<file path="src/rtl/reg_file_bank_if.sv">
// Bus between the write-enable decoder / read clients and the register file storage bank.
interface reg_file_bank_if #(
  parameter int DATA_W = 8
);
  logic [7:0]        wEn;
  logic [DATA_W-1:0] wData;
  logic [2:0]        rAddrA;
  logic [2:0]        rAddrB;
  logic [DATA_W-1:0] rDataA;
  logic [DATA_W-1:0] rDataB;
  logic              clr;
  logic              busy;
  logic              wr_drop;
  logic              err;
  logic              err_clr;

  modport master (
    output wEn, wData, rAddrA, rAddrB, clr, err_clr,
    input  rDataA, rDataB, busy, wr_drop, err
  );

  modport slave (
    input  wEn, wData, rAddrA, rAddrB, clr, err_clr,
    output rDataA, rDataB, busy, wr_drop, err
  );
endinterface

</file>
<file path="src/rtl/reg_file_bank.sv">
// Eight-entry register storage with two bypassed async read ports, a sequenced
// bulk-clear sweep and a sticky flag for multi-hot write enables.
module reg_file_bank #(
  parameter int DATA_W = 8
) (
  input  logic           clk,
  input  logic           reset_n,
  reg_file_bank_if.slave bus
);

  localparam logic [0:0] IDLE  = 1'b0;
  localparam logic [0:0] CLEAR = 1'b1;

  logic [0:0]        state_q, state_d;
  logic [2:0]        cnt_q, cnt_d;
  logic [DATA_W-1:0] regs_q [8];
  logic [DATA_W-1:0] regs_d [8];
  logic              wr_drop_q, wr_drop_d;
  logic              err_q, err_d;

  logic              any_en;
  logic              one_hot;
  logic              multi_hot;
  logic              write_ok;
  logic [2:0]        wr_idx;

  // An enable is legal only when exactly one bit is set.
  always_comb begin
    any_en    = |bus.wEn;
    one_hot   = any_en && ((bus.wEn & (bus.wEn - 8'd1)) == 8'd0);
    multi_hot = any_en && !one_hot;
    wr_idx    = 3'd0;
    for (int k = 0; k < 8; k++) begin
      if (bus.wEn[k]) begin
        wr_idx = 3'(k);
      end
    end
    write_ok  = (state_q == IDLE) && one_hot;
  end

  always_comb begin
    state_d = state_q;
    cnt_d   = cnt_q;
    case (state_q)
      IDLE: begin
        if (bus.clr) begin
          state_d = CLEAR;
          cnt_d   = 3'd0;
        end
      end
      CLEAR: begin
        cnt_d = cnt_q + 3'd1;
        if (cnt_q == 3'd7) begin
          state_d = IDLE;
        end
      end
      default: begin
        state_d = IDLE;
        cnt_d   = 3'd0;
      end
    endcase
  end

  // Writes and the sweep are mutually exclusive since writes only land in IDLE.
  always_comb begin
    for (int k = 0; k < 8; k++) begin
      regs_d[k] = regs_q[k];
    end
    if (write_ok) begin
      regs_d[wr_idx] = bus.wData;
    end
    if (state_q == CLEAR) begin
      regs_d[cnt_q] = '0;
    end
  end

  always_comb begin
    wr_drop_d = (state_q == CLEAR) && any_en;
    if (multi_hot) begin
      err_d = 1'b1;
    end else if (bus.err_clr) begin
      err_d = 1'b0;
    end else begin
      err_d = err_q;
    end
  end

  always_ff @(posedge clk or negedge reset_n) begin
    if (!reset_n) begin
      state_q   <= IDLE;
      cnt_q     <= 3'd0;
      wr_drop_q <= 1'b0;
      err_q     <= 1'b0;
      for (int k = 0; k < 8; k++) begin
        regs_q[k] <= '0;
      end
    end else begin
      state_q   <= state_d;
      cnt_q     <= cnt_d;
      wr_drop_q <= wr_drop_d;
      err_q     <= err_d;
      for (int k = 0; k < 8; k++) begin
        regs_q[k] <= regs_d[k];
      end
    end
  end

  assign bus.rDataA  = (write_ok && (wr_idx == bus.rAddrA)) ? bus.wData : regs_q[bus.rAddrA];
  assign bus.rDataB  = (write_ok && (wr_idx == bus.rAddrB)) ? bus.wData : regs_q[bus.rAddrB];
  assign bus.busy    = (state_q == CLEAR);
  assign bus.wr_drop = wr_drop_q;
  assign bus.err     = err_q;

endmodule

</file>
<file path="src/flat_wrapper.sv">
// flat-port wrapper written by rule: the top's interface ports become plain ports
module reg_file_bank_flat 
#(
  parameter int DATA_W = 8
)
  (clk, reset_n, bus_wEn, bus_wData, bus_rAddrA, bus_rAddrB, bus_clr, bus_err_clr, bus_rDataA, bus_rDataB, bus_busy, bus_wr_drop, bus_err);
  reg_file_bank_if #(.DATA_W(DATA_W)) bus_i ();
  input  logic clk;
  input  logic reset_n;
  input wire logic [$bits(bus_i.wEn)-1:0] bus_wEn;
  input wire logic [$bits(bus_i.wData)-1:0] bus_wData;
  input wire logic [$bits(bus_i.rAddrA)-1:0] bus_rAddrA;
  input wire logic [$bits(bus_i.rAddrB)-1:0] bus_rAddrB;
  input wire logic [$bits(bus_i.clr)-1:0] bus_clr;
  input wire logic [$bits(bus_i.err_clr)-1:0] bus_err_clr;
  output wire logic [$bits(bus_i.rDataA)-1:0] bus_rDataA;
  output wire logic [$bits(bus_i.rDataB)-1:0] bus_rDataB;
  output wire logic [$bits(bus_i.busy)-1:0] bus_busy;
  output wire logic [$bits(bus_i.wr_drop)-1:0] bus_wr_drop;
  output wire logic [$bits(bus_i.err)-1:0] bus_err;
  assign bus_i.wEn = bus_wEn;
  assign bus_i.wData = bus_wData;
  assign bus_i.rAddrA = bus_rAddrA;
  assign bus_i.rAddrB = bus_rAddrB;
  assign bus_i.clr = bus_clr;
  assign bus_i.err_clr = bus_err_clr;
  assign bus_rDataA = bus_i.rDataA;
  assign bus_rDataB = bus_i.rDataB;
  assign bus_busy = bus_i.busy;
  assign bus_wr_drop = bus_i.wr_drop;
  assign bus_err = bus_i.err;
  reg_file_bank #(.DATA_W(DATA_W)) u_core (.clk(clk), .reset_n(reset_n), .bus(bus_i));
endmodule
</file>
<file path="config.mk">
export PLATFORM = ihp-sg13g2
export DESIGN_NAME = reg_file_bank_flat
export DESIGN_NICKNAME = d
export VERILOG_FILES = /design/src/rtl/reg_file_bank_if.sv /design/src/rtl/reg_file_bank.sv /design/src/flat_wrapper.sv
export SDC_FILE = /design/constraint.sdc
export NUM_CORES = 1
export LEC_CHECK = 0
export BUFFER_PORTS_ARGS = -buffer_cell sg13g2_buf_4
export CORE_MARGIN = 22
export CORE_UTILIZATION = 55
export DETAILED_ROUTE_END_ITERATION = 8
export GPL_TIMING_DRIVEN = 0
export HOLD_SLACK_MARGIN = 0.05
export PLACE_DENSITY = 0.83
export SYNTH_ARGS = -nofsm -noshare
export SYNTH_HDL_FRONTEND = slang
export SYNTH_SLANG_ARGS = --single-unit
</file>
<file path="constraint.sdc">
create_clock -name clk -period 1.8 [get_ports clk]
set_input_delay 0.18 -clock clk [delete_from_list [all_inputs] [get_ports clk]]
set_output_delay 0.18 -clock clk [all_outputs]
set_load 0.02 [all_outputs]
</file>
<file path="ihp-sg13g2_excerpts/config.mk">
# From ihp-sg13g2/config.mk (excerpt)
# A value set with ?= is a default, which the design's own settings replace.
export DONT_USE_CELLS += \
sg13g2_lgcp_1 \
sg13g2_sighold \
sg13g2_slgcp_1 \
sg13g2_dfrbp_2
export MIN_ROUTING_LAYER    ?= Metal2
export MAX_ROUTING_LAYER    ?= Metal5
</file>
<file path="ihp-sg13g2_excerpts/tech.lef">
# From ihp-sg13g2/lef/sg13g2_tech.lef (excerpt)
LAYER Metal2
  TYPE ROUTING ;
  DIRECTION VERTICAL ;
  PITCH 0.48 ;
  WIDTH 0.20 ;
END Metal2
LAYER Metal3
  TYPE ROUTING ;
  DIRECTION HORIZONTAL ;
  PITCH 0.42 ;
  WIDTH 0.20 ;
END Metal3
LAYER Metal4
  TYPE ROUTING ;
  DIRECTION VERTICAL ;
  PITCH 0.48 ;
  WIDTH 0.20 ;
END Metal4
LAYER Metal5
  TYPE ROUTING ;
  DIRECTION HORIZONTAL ;
  PITCH 0.42 ;
  WIDTH 0.20 ;
END Metal5
# From ihp-sg13g2/lef/sg13g2_stdcell.lef (excerpt)
SITE CoreSite
  CLASS CORE ;
  SIZE 0.48 BY 3.78 ;
END CoreSite
</file>
<file path="ihp-sg13g2_excerpts/setRC.tcl">
# From ihp-sg13g2/setRC.tcl (excerpt)
# Resistance in kohm and capacitance in pF, per um of wire. Final timing uses extracted values instead.
set_layer_rc -layer Metal2 -resistance 2.53519E-03 -capacitance 1.69121E-04
set_layer_rc -layer Metal3 -resistance 1.54329E-03 -capacitance 1.82832E-04
set_layer_rc -layer Metal4 -resistance 6.31424E-04 -capacitance 1.66454E-04
set_layer_rc -layer Metal5 -resistance 6.84051E-04 -capacitance 8.57431E-05
set_wire_rc -signal -resistance 2.07259E-03 -capacitance 1.73072E-04
set_wire_rc -clock -resistance 2.48603E-03 -capacitance 1.44812E-04
</file>
<file path="ihp-sg13g2_excerpts/cells.lib">
/* An excerpt, not the whole library; the values are those that the flow read. It holds, for a
   selection of cell families, the type with the most total area after synthesis of the first run.
   Some cells of the worst setup path after synthesis of the first run are included. Some of that
   path's arcs have their delay table, with only the index points near the path's slews and loads.
   Of an arc's conditions, only those that set its delay on the path are kept. Further tables are
   examples, with their first few index points only. Everything else is left out. */
/* ihp-sg13g2/lib/sg13g2_stdcell_typ_1p20V_25C.lib */
library (sg13g2_stdcell_typ_1p20V_25C) {
  delay_model : table_lookup;
  capacitive_load_unit (1,pf);
  leakage_power_unit : "1pW";
  time_unit : "1ns";
  voltage_unit : "1V";
  nom_temperature : 25;
  nom_voltage : 1.2;
  operating_conditions (sg13g2_stdcell_typ_1p20V_25C) {
    process : 1;
    temperature : 25;
    voltage : 1.2;
  }
  lu_table_template (TIMING_DELAY_7x7ds1) {
    variable_1 : input_net_transition;
    variable_2 : total_output_net_capacitance;
  }
  power_lut_template (passive_POWER_7x1ds1) {
    variable_1 : input_transition_time;
  }
  cell (sg13g2_buf_1) {
    area : 7.2576;
    pin (X) {
      direction : "output";
      function : "A";
      timing () {
        related_pin : "A";
        timing_sense : positive_unate;
        timing_type : combinational;
        cell_rise (TIMING_DELAY_7x7ds1) {
          index_1 ("0.0186, 0.0966");
          index_2 ("0.0648, 0.108");
          values ( \
            "0.230819, 0.350969", \
            "0.26469, 0.385024" \
          );
        }
      }
    }
    pin (A) {
      direction : "input";
      capacitance : 0.00226339;
      rise_capacitance : 0.00229273;
      fall_capacitance : 0.00223405;
    }
  }
  cell (sg13g2_buf_2) {
    area : 9.072;
    pin (X) {
      direction : "output";
      function : "A";
      timing () {
        related_pin : "A";
        timing_sense : positive_unate;
        timing_type : combinational;
        cell_rise (TIMING_DELAY_7x7ds1) {
          index_1 ("0.174, 0.3294");
          index_2 ("0.0468, 0.078, 0.1296");
          values ( \
            "0.190429, 0.234213, 0.306203", \
            "0.229717, 0.272788, 0.344359" \
          );
        }
      }
    }
    pin (A) {
      direction : "input";
      capacitance : 0.00261926;
      rise_capacitance : 0.002663;
      fall_capacitance : 0.00257552;
    }
  }
  cell (sg13g2_dfrbpq_1) {
    area : 48.9888;
    cell_leakage_power : 510.516;
    pin (Q) {
      direction : "output";
      function : "IQ";
    }
    pin (CLK) {
      direction : "input";
      capacitance : 0.00276968;
      rise_capacitance : 0.00296935;
      fall_capacitance : 0.00253673;
      internal_power () {
        rise_power (passive_POWER_7x1ds1) {
          index_1 ("0.0186, 0.0966");
          values ( \
            "0.0110468, 0.0106605" \
          );
        }
      }
    }
    pin (D) {
      direction : "input";
      capacitance : 0.00141962;
      rise_capacitance : 0.00140953;
      fall_capacitance : 0.00142972;
    }
    pin (RESET_B) {
      direction : "input";
      capacitance : 0.00508666;
      rise_capacitance : 0.00509659;
      fall_capacitance : 0.00507838;
    }
    ff (IQ,IQN) {
      clear : "RESET_B'";
      clocked_on : "CLK";
      next_state : "D";
    }
  }
  cell (sg13g2_mux2_1) {
    area : 18.144;
    cell_leakage_power : 246.339;
    pin (X) {
      direction : "output";
      function : "(!S*A0)+(S*A1)";
      timing () {
        related_pin : "A1";
        timing_sense : positive_unate;
        timing_type : combinational;
        cell_fall (TIMING_DELAY_7x7ds1) {
          index_1 ("0.0186, 0.0966");
          index_2 ("0.001, 0.0234");
          values ( \
            "0.0969935, 0.171768", \
            "0.128675, 0.204437" \
          );
        }
      }
    }
    pin (A0) {
      direction : "input";
      capacitance : 0.00278055;
      rise_capacitance : 0.00282301;
      fall_capacitance : 0.00273808;
    }
    pin (A1) {
      direction : "input";
      capacitance : 0.00288461;
      rise_capacitance : 0.0029269;
      fall_capacitance : 0.00284232;
    }
    pin (S) {
      direction : "input";
      capacitance : 0.00505031;
      rise_capacitance : 0.00509659;
      fall_capacitance : 0.00500403;
    }
  }
  cell (sg13g2_mux4_1) {
    area : 38.1024;
    pin (X) {
      direction : "output";
      function : "(A0*(!S0*!S1))+(A1*(S0*!S1))+(A2*(!S0*S1))+(A3*(S0*S1))";
      timing () {
        related_pin : "S0";
        timing_sense : negative_unate;
        timing_type : combinational;
        when : "(A2 * !A3 * S1)";
        cell_fall (TIMING_DELAY_7x7ds1) {
          index_1 ("0.174, 0.3294, 0.6408");
          index_2 ("0.001, 0.0234");
          values ( \
            "0.259685, 0.3404", \
            "0.296848, 0.377372", \
            "0.352369, 0.433161" \
          );
        }
      }
    }
    pin (A0) {
      direction : "input";
      capacitance : 0.0027824;
      rise_capacitance : 0.00282588;
      fall_capacitance : 0.00273892;
    }
    pin (A1) {
      direction : "input";
      capacitance : 0.00275974;
      rise_capacitance : 0.00280055;
      fall_capacitance : 0.00271894;
    }
    pin (A2) {
      direction : "input";
      capacitance : 0.00278105;
      rise_capacitance : 0.0028228;
      fall_capacitance : 0.0027393;
    }
    pin (A3) {
      direction : "input";
      capacitance : 0.00284281;
      rise_capacitance : 0.00288339;
      fall_capacitance : 0.00280222;
    }
    pin (S0) {
      direction : "input";
      capacitance : 0.00824878;
      rise_capacitance : 0.00983066;
      fall_capacitance : 0.0066669;
    }
    pin (S1) {
      direction : "input";
      capacitance : 0.00501805;
      rise_capacitance : 0.0050733;
      fall_capacitance : 0.0049628;
    }
  }
  cell (sg13g2_nor2b_1) {
    area : 9.072;
    cell_leakage_power : 130.258;
    pin (Y) {
      direction : "output";
      function : "!(A+!B_N)";
    }
    pin (A) {
      direction : "input";
      capacitance : 0.00292348;
      rise_capacitance : 0.00299738;
      fall_capacitance : 0.00284958;
    }
    pin (B_N) {
      direction : "input";
      capacitance : 0.00226593;
      rise_capacitance : 0.00229613;
      fall_capacitance : 0.00223574;
    }
  }
}
</file>
### Yosys cells after proc, flatten, opt, wreduce, memory -nomap -nowiden

Index checks and enable logic that the tools add are counted.

| operators by class | value |
|---|---|
| equal/unequal tests | 4 |
| multiplexer cells | 29 |
| add/sub/neg operators | 2 |
| $lt $le $gt $ge | 6 |
| bitwise logic cells | 8 |
| reduce and logical (&&, ||, !) cells | 12 |

Operators with widths:

| cell | number |
|---|---|
| 2-to-1 mux 64 bit | 2 |
| bitwise AND 64 bit | 1 |
| bitwise mux 64 bit | 1 |
| 2-to-1 mux 8 bit | 8 |
| inverter 64 bit | 1 |
| binary-select mux 8 bit (select 3 bit) | 2 |
| demux 8 bit (select 3 bit) | 2 |
| 2-to-1 mux 3 bit | 7 |
| >= comparator 4 bit, second input constant | 4 |
| inverter 3 -> 4 bit | 4 |
| bitwise AND 8 bit | 1 |
| logical AND 1 bit | 8 |
| zero test 8 bit | 1 |
| < comparator 4 x 1 -> 1 bit, second input constant | 2 |
| OR reduction 8 bit | 1 |
| subtractor 8 x 1 -> 8 bit, second input constant | 1 |
| equality test 3 bit | 2 |
| case mux 3 bit (2 select lines) | 1 |
| 2-to-1 mux 1 bit | 5 |
| adder 3 x 1 -> 3 bit, second input constant | 1 |
| equality test 3 bit, second input constant | 1 |
| inequality test 2 bit, second input constant | 1 |
| case mux 1 bit (2 select lines) | 1 |
| nonzero test 2 bit | 1 |
| 2 further kinds | 2 |

| word-level totals | value |
|---|---|
| flip-flop bits (word level) | 70 |
| logic and storage cells | 73 |
| bits of input ports | 26 |
| output and inout port bits | 19 |

### Longest topological paths before layout

Gate-level depths: netlist of the first run.

| depth | value |
|---|---|
| depth in word-level cells | 16 |
| mapped depth | 8 |
| depth with buffers taken out | 6 |

### Worst setup path before layout of the first run

OpenSTA, ideal clock, no wires.

| timing | value |
|---|---|
| kind | in2out |
| start point | in bus_rAddrA[1] |
| end point | out bus_rDataA[0] |
| cell stages on the path | 5 |
| data required time | 1.620 ns |
| slack | 0.375 ns |
| arrival | 1.245 ns |
| path buffers | 2 |
| cell sequence | buf_1 buf_2 mux4_1 mux2_1 mux2_1 |

| between the ends | value |
|---|---|
| cells in the longest elaborated chain, start to end | 5 |
| elaborated cells between the ends (all ways) | 7 |
| classes of those cells | eq/ne (1); mux (4); bitwise (1); reduce/logical (1) |

Ends and longest elaborated chain:

| element | RTL line | source |
|---|---|---|
| from (decl) | flat_wrapper.sv:12 | `input wire logic [$bits(bus_i.rAddrA)-1:0] bus_rAddrA;` |
| inverter 3 -> 4 bit (not written as such) | reg_file_bank.sv:108 | `assign bus.rDataA = (write_ok && (wr_idx == bus.rAddrA)) ? bus.wData : regs_q[bus.rAddrA];` |
| binary-select mux 8 bit (select 3 bit) | reg_file_bank.sv:108 |  |
| 2-to-1 mux 8 bit (not written as such) (2 in a row) | reg_file_bank.sv:108 |  |
| 2-to-1 mux 8 bit * | reg_file_bank.sv:108 |  |
| to (decl) | flat_wrapper.sv:16 | `output wire logic [$bits(bus_i.rDataA)-1:0] bus_rDataA;` |

Mark *: on every way between the ends. The rest lies on a longest branch, timed or not. The select of a mux whose other input is x is not followed.

### Worst setup path in the final report of the first run

| timing | value |
|---|---|
| start point | in bus_rAddrB[1] |
| end point | out bus_rDataB[0] |

| between the ends | value |
|---|---|
| cells in the longest elaborated chain, start to end | 5 |
| elaborated cells between the ends (all ways) | 7 |
| classes of those cells | eq/ne (1); mux (4); bitwise (1); reduce/logical (1) |

Ends and longest elaborated chain:

| element | RTL line | source |
|---|---|---|
| from (decl) | flat_wrapper.sv:13 | `input wire logic [$bits(bus_i.rAddrB)-1:0] bus_rAddrB;` |
| inverter 3 -> 4 bit (not written as such) | reg_file_bank.sv:109 | `assign bus.rDataB = (write_ok && (wr_idx == bus.rAddrB)) ? bus.wData : regs_q[bus.rAddrB];` |
| binary-select mux 8 bit (select 3 bit) | reg_file_bank.sv:109 |  |
| 2-to-1 mux 8 bit (not written as such) (2 in a row) | reg_file_bank.sv:109 |  |
| 2-to-1 mux 8 bit * | reg_file_bank.sv:109 |  |
| to (decl) | flat_wrapper.sv:17 | `output wire logic [$bits(bus_i.rDataB)-1:0] bus_rDataB;` |

Marks and branches as above.

### The excerpt's cells in the synthesized netlist of the first run

Cells by type:

| cell type | number | area (sq um) |
|---|---|---|
| dfrbpq_1 | 70 | 3429.2 |
| mux2_1 | 88 | 1596.7 |
| mux4_1 | 32 | 1219.3 |
| nor2b_1 | 33 | 299.4 |
| buf_1 | 22 | 159.7 |
| buf_2 | 3 | 27.2 |
| types not in the excerpt (26) | 147 | 1431.4 |
| total | 395 | 8162.8 |

### Cell delays on the worst setup path before layout of the first run

OpenSTA, ideal clock, no wires.

| launch | value |
|---|---|
| kind | in2out |
| input arrival | 0.1800 ns |

Arcs:

| cell type | arc | transitions | input transition (ns) | load (pF) | cell delay (ns) | output arrival (ns) |
|---|---|---|---|---|---|---|
| buf_1 | A -> X | rise -> rise | 0.0000 | 0.0677 | 0.2308 | 0.4108 |
| buf_2 | A -> X | rise -> rise | 0.2825 | 0.0936 | 0.2828 | 0.6935 |
| mux4_1 | S0 -> X | rise -> fall | 0.1998 | 0.0028 | 0.2725 | 0.9660 |
| mux2_1 | A1 -> X | fall -> fall | 0.0405 | 0.0028 | 0.1121 | 1.0781 |
| mux2_1 | A1 -> X | fall -> fall | 0.0352 | 0.0200 | 0.1674 | 1.2455 |

| at the end point | value |
|---|---|
| arrival | 1.2455 ns |
| data required time | 1.6200 ns |
| slack | 0.3745 ns |

==> impl_metrics.yaml, run 1 <==
outcome:
  status: "complete, but fails checks"
  violations: "max-fanout violations"
route:
  route.vias.total: 3569
  post-route-drc-count: 0
  wl_metal4_um: 1490
  routedWlPerCell_um: 36.7
  wirelength_um: 18000
  ant_nets: 0
  dr_wl_metal3_um: 7310
  viasPerCell: 7.25
  drt-metal2-wl_um: 9250
  drt_iter0_drc: 250
  detail_route.first_pass.iterations: 4
floorplan:
  initial_core_util_pct: 55.6
  rows: 32
  fp.dieH_um: 166
  die_w_um: 166
  fp.dieArea_um2: 27500
  tapCellCount: 0
  io_pins: 45
  core_area_um2: 14700
min_path:
  hold_path.class: "in -> reg"
  hold_path.startpoint: "bus_wData[4]"
clock_network:
  insertion_delay_ps: 340
  clk_pin_slew_ps: 30
  cts.sinks: 70
  numCtsBuffers: 17
  cts.htree.levels: 4
  clk_root_buffer_cell: "buf_4"
  clock_path_buffers: 2
  cts_tree: "done"
yosys:
  yosysSeqAreaShare_pct: 42.0
  netlist_area_um2: 8160
  syn_inst: 395
  synth_ff_type: "dfrbpq_1"
  syn_avg_cell_area_um2: 20.7
  syn_nets: 421
  synth.distinct_cells: 32
  ys_ff_latch: 70
  yosys_warnings: 1
global_routing:
  overflow: 0
  antenna_found_initial: 0
  grt_pass1_wl_um: 27500
  grt_pass1_vias: 3592
  grt_max_degree: 17
  gr-usage-all-layers_pct: 9.09
critical_path:
  critPathLaunchType: "input pin"
  reg2reg_from: "u_core.bus.busy"
  worstSetupPathType: "in -> out"
  slowest_stage: "mux4_1"
  crit_arrival_ps: 1560
  crit_chain: "buf_4 -> buf_2 -> buf_2 -> buf_2 -> buf_4 -> mux4_1 -> mux2_1 -> mux2_1 -> buf_4"
  crit_required_ps: 1620
  cpPeakStageDelay_ps: 250
  cp-startpoint: "bus_rAddrB[1]"
  path_buf_inv: 6
  end_kind: "output pin"
  worst_path_dominant_cell_family: "buffers and inverters"
  critPathMaxFanout: 8
place:
  dpl-instance-area_um2: 8860
  globalplace.congestion: 0.489
  dpl_worst_slack_ps: -324
  portBuffers: 30
  hpwlAfterDp_um: 12800
sta:
  slew_headroom_pct: 69.9
  period_needed_ps: 1740
  finClkSkew_ps: 3.10
  hold_violations: 0
  tightestPinTransition_ps: 756
  drv_fanout: 1
  setup_violations: 0
  setup_ws_ps: 63.7
  rsz0062_at_grt: "no"
  clock.fmax_mhz: 576
  finalCritPeriodShare_pct: 96.5
  slew_violations: 0
power:
  p_leak_nw: 403
  powerDensity_nw_per_um2: 430
  finalPower_w: 0.00404
  ir_worst_vdd_mv: 9.63
finish:
  area_delta_synth_final_pct: 14.9
  num-fill-cells: 664
  design_area_um2: 9380
  num_antenna_cells: 0
  drive_above_1_share_pct: 15.2
  nNetsFinal: 510
job:
  cap_violations: 0
what timing repair did:
| action | in CTS | in global routing |
|---|---|---|
| pin swaps | 0 | 1 |
| hold endpoints to repair | 2 | 0 |
| setup endpoints to repair | 14 | 16 |
| resized for setup | 7 | 4 |
| hold buffers | 2 | 0 |
| setup buffers | 0 | 2 |
metrics by stage:
stage,instances,utilization [%],setup TNS [ps],hold slack (ps)
3_3_place_gp,425,58.5,0,283
3_5_place_dp,461,60.3,-3400,288
6_report,492,63.9,0,120
2_1_floorplan,395,-,0,261
5_1_grt,492,63.9,0,106
4_1_cts,490,63.7,0,109
state kept, by name, indices dropped and copies added, names as in the netlist:
signal	count
u_core.cnt_q	3
u_core.bus.err	1
u_core.regs_q	64
u_core.bus.wr_drop	1
u_core.bus.busy	1
layer usage:
layer	up-vias	GRT usage (%)	part of all wire [%]
Metal4	0	0.619	8.2
Metal1	1696	-	-
Metal3	198	12.9	41
Metal5	-	0.0252	0
Metal2	1675	24.3	51
area by class of cell:
cell class	instances	area (µm²)	share of cell area (%)
multi-input combinational	279	4310	45.9
sequential	70	3430	36.6
timing repair buffer	70	771	8.22
clock buffer	17	392	4.18
buffer	37	379	4.04
clock inverter	10	54.4	0.580
inverter	9	49.0	0.522
final timing paths:
check | endpoint | slack, ps | cells after the start
min reg2reg | u_core.bus.err | 290 | 2
min in group asynchronous | u_core.regs_q[43] | 300 | 3
max reg2reg | u_core.regs_q[57] | 360 | 9
min | u_core.regs_q[12] | 120 | 3
max in group asynchronous | u_core.regs_q[57] | 880 | 5
max | bus_rDataB[0] | 60 | 9
cell usage after synthesis (4+ instances only):
cell type / instances / share of area [%]
a21oi_1: 11 / 1.2
dfrbpq_1: 70 / 42
o21ai_1: 7 / 0.78
mux4_1: 32 / 15
buf_1: 22 / 2.0
xnor2_1: 4 / 0.71
nor2b_1: 33 / 3.7
inv_1: 9 / 0.60
mux2_1: 88 / 20
and2_1: 27 / 3.0
nand2_1: 24 / 2.1
a22oi_1: 5 / 0.66
nor2_1: 11 / 0.98
nor3_1: 4 / 0.44
nand3b_1: 5 / 0.78
or2_1: 4 / 0.44
nand3_1: 7 / 0.78
buf_4: 10 / 1.8
worst reg2reg max path: cells and delay by family, from the launching register on:
family          cells  stage delay [ps]
flops               1              180
simple gates        4              470
buf+inv             4              570
compound gates      1               90
power by group:
part / internal, W / switching, W
clock network: 0.000687 / 0.000460
logic: 0.000259 / 0.000398
registers: 0.00220 / 0.0000314
cells in the final DEF (no fill, tap or decap), types with 2 or more instances in the layout:
cell and instances:
and2_1 27, nor3_1 4, buf_1 51, nor2b_1 33
nand2b_1 2, or3_1 2, dlygate4sd3_1 2, a21oi_1 11
buf_4 43, a22oi_1 5, xnor2_1 4, buf_8 18
or2_1 4, mux2_1 88, nand3_1 7, dfrbpq_1 70
nor4_1 2, nand2_1 24, mux4_1 32, o21ai_1 7
nor2_1 11, inv_1 19, nand3b_1 5, nand4_1 3
buf_2 10
cell families (layout without fill, tap and decap cells):
group                     after synthesis  count (layout)  synth area share (%)
AOI/OAI and AO/OA                      26              26                  3.18
muxes                                 120             120                  34.5
xor gates and xnor gates                5               5                 0.889
and+or+nand+nor                       128             128                  14.2
DFF                                    70              70                  42.0
buffers and inverters                  46             143                  5.25
Power figures use the tool's default switching activity.
==> inputs of run 2 (changes only) <==
Settings changed: CORE_ASPECT_RATIO set to 0.6, CORE_MARGIN 22 to 24.
==> impl_metrics.yaml, run 2 (same netlist as run 1, synthesis figures left out) <==
finish:
  area_delta_synth_final_pct: 19.5
  top_register: "u_core.regs_q"
  multi_input_area_um2: 4310
  largest_registers: "u_core.regs_q x64, u_core.cnt_q x3"
  largest_reg_flops: 64
  layout_commonest_cell: "mux2_1"
  drive_above_1_share_pct: 15.5
  num-fill-cells: 642
  layout_common_cells: "mux2_1, dfrbpq_1, buf_1"
  num_antenna_cells: 0
  regArea_um2: 3430
  nNetsFinal: 509
floorplan:
  rows: 24
  die_w_um: 205
  fp.dieH_um: 142
  tapCellCount: 0
  initial_core_util_pct: 57.3
  fp.dieArea_um2: 29200
  core_area_um2: 14200
  io_pins: 45
route:
  route.vias.total: 3460
  post-route-drc-count: 0
  drt_iter0_drc: 314
  wirelength_um: 18900
  detail_route.first_pass.iterations: 4
  ant_nets: 0
  routedWlPerCell_um: 38.5
  viasPerCell: 7.05
clock_network:
  clk_pin_slew_ps: 30
  clock_path_buffers: 2
  cts.sinks: 70
  numCtsBuffers: 17
  insertion_delay_ps: 300
  cts.htree.levels: 4
  clk_root_buffer_cell: "buf_8"
  cts_tree: "done"
sta:
  finClkSkew_ps: 3.92
  finalCritPeriodShare_pct: 99.0
  period_needed_ps: 1780
  slew_headroom_pct: 62.9
  slew_violations: 0
  hold_violations: 0
  setup_ws_ps: 18.8
  drv_fanout: 1
  clock.fmax_mhz: 561
  setup_violations: 0
  tightestPinTransition_ps: 930
  hold_ws_ps: 95.9
critical_path:
  critPathLaunchType: "input pin"
  cpPeakStageDelay_ps: 230
  end_kind: "output pin"
  path_buf_inv: 5
  crit_arrival_ps: 1600
  crit_path_frequent_cell: "buf_4"
  worst_path_dominant_cell_family: "buffers and inverters"
  worstSetupPathType: "in -> out"
  crit_required_ps: 1620
  slowest_stage: "nand3b_1"
  critPathMaxFanout: 8
  crit_chain: "buf_4 -> buf_2 -> buf_4 -> nand2_1 -> nor4_1 -> a221oi_1 -> nand3b_1 -> buf_8 -> mux2_1 -> buf_4"
outcome:
  status: "complete, but fails checks"
  violations: "max-fanout violations"
global_routing:
  overflow: 0
  grt_pass1_wl_um: 27900
  gr-usage-all-layers_pct: 8.87
  antenna_found_initial: 0
  grt_pass1_vias: 3662
  grt_max_degree: 17
place:
  portBuffers: 30
  dpl_worst_slack_ps: -286
  hpwlAfterDp_um: 13900
  globalplace.congestion: 0.497
power:
  p_leak_nw: 355
  powerDensity_nw_per_um2: 493
  ir_worst_vdd_mv: 14.5
min_path:
  hold_path.class: "in -> reg"
job:
  cap_violations: 0
-- run 2: changes by cell type in the layout (fill, tap and decap cells not counted), sizes merged --
cell,delta
dlygate4sd3,-1
-- run 2: area by class of cell --
class,instances,share of cell area (%)
Multi-Input combinational cell,279,44.2
Buffer,37,3.98
Timing Repair Buffer,69,7.94
Clock inverter,10,0.558
Clock buffer,17,7.68
Sequential cell,70,35.2
Inverter,9,0.502
-- run 2: worst reg2reg max path: cells and delay by family (launching register included) --
kind	cells	stage delay [ps]
buffers and inverters	4	560
and+or+nand+nor	4	480
DFF	1	170
muxes	1	160
-- run 2: power by group --
part	switching, W	internal [W]
clock network	0.000557	0.00134
logic	0.000408	0.000260
registers	0.0000363	0.00220
-- run 2: what timing repair did --
action                     4_1_cts  5_1_grt
resized for setup                7        9
setup endpoints to repair       16       16
pin swaps                        1        2
hold endpoints to repair         1        0
setup buffers                    0        3
hold buffers                     1        0
gates cloned                     0        0
-- run 2: per-stage QoR --
step,setup TNS [ps],cells,power [W],instance area (µm²),util [%]
global route,-92.2,491,0.00495,9750,68.5
finish,0,491,0.00481,9750,68.5
floorplan,0,395,0.00264,8160,-
CTS,0,488,0.00481,9690,68.0
detailed placement,-3550,460,0.00291,8850,62.2
global placement,0,425,0.00284,8600,60.4
-- run 2: path summary, 6_finish.rpt --
path / endpoint / cells past startpoint / slack (ps) / startpoint
worst max-delay path: bus_rDataB[2] / 10 / 20 / bus_rAddrB[1]
worst min-delay path: u_core.bus.busy / 3 / 100 / bus_clr
worst max register to register: u_core.regs_q[50] / 9 / 290 / u_core.bus.busy
worst min register to register: u_core.bus.err / 2 / 290 / u_core.bus.err
max in group asynchronous: u_core.regs_q[12] / 4 / 1080 / reset_n
min in group asynchronous: u_core.regs_q[6] / 2 / 220 / reset_n
-- run 2: per-layer routing --
layer | track usage, % | wire (µm)
Metal2 | 20.4 | 8860
Metal4 | 0.171 | 728
Metal3 | 15.5 | 9290
Metal5 | 0 | 32
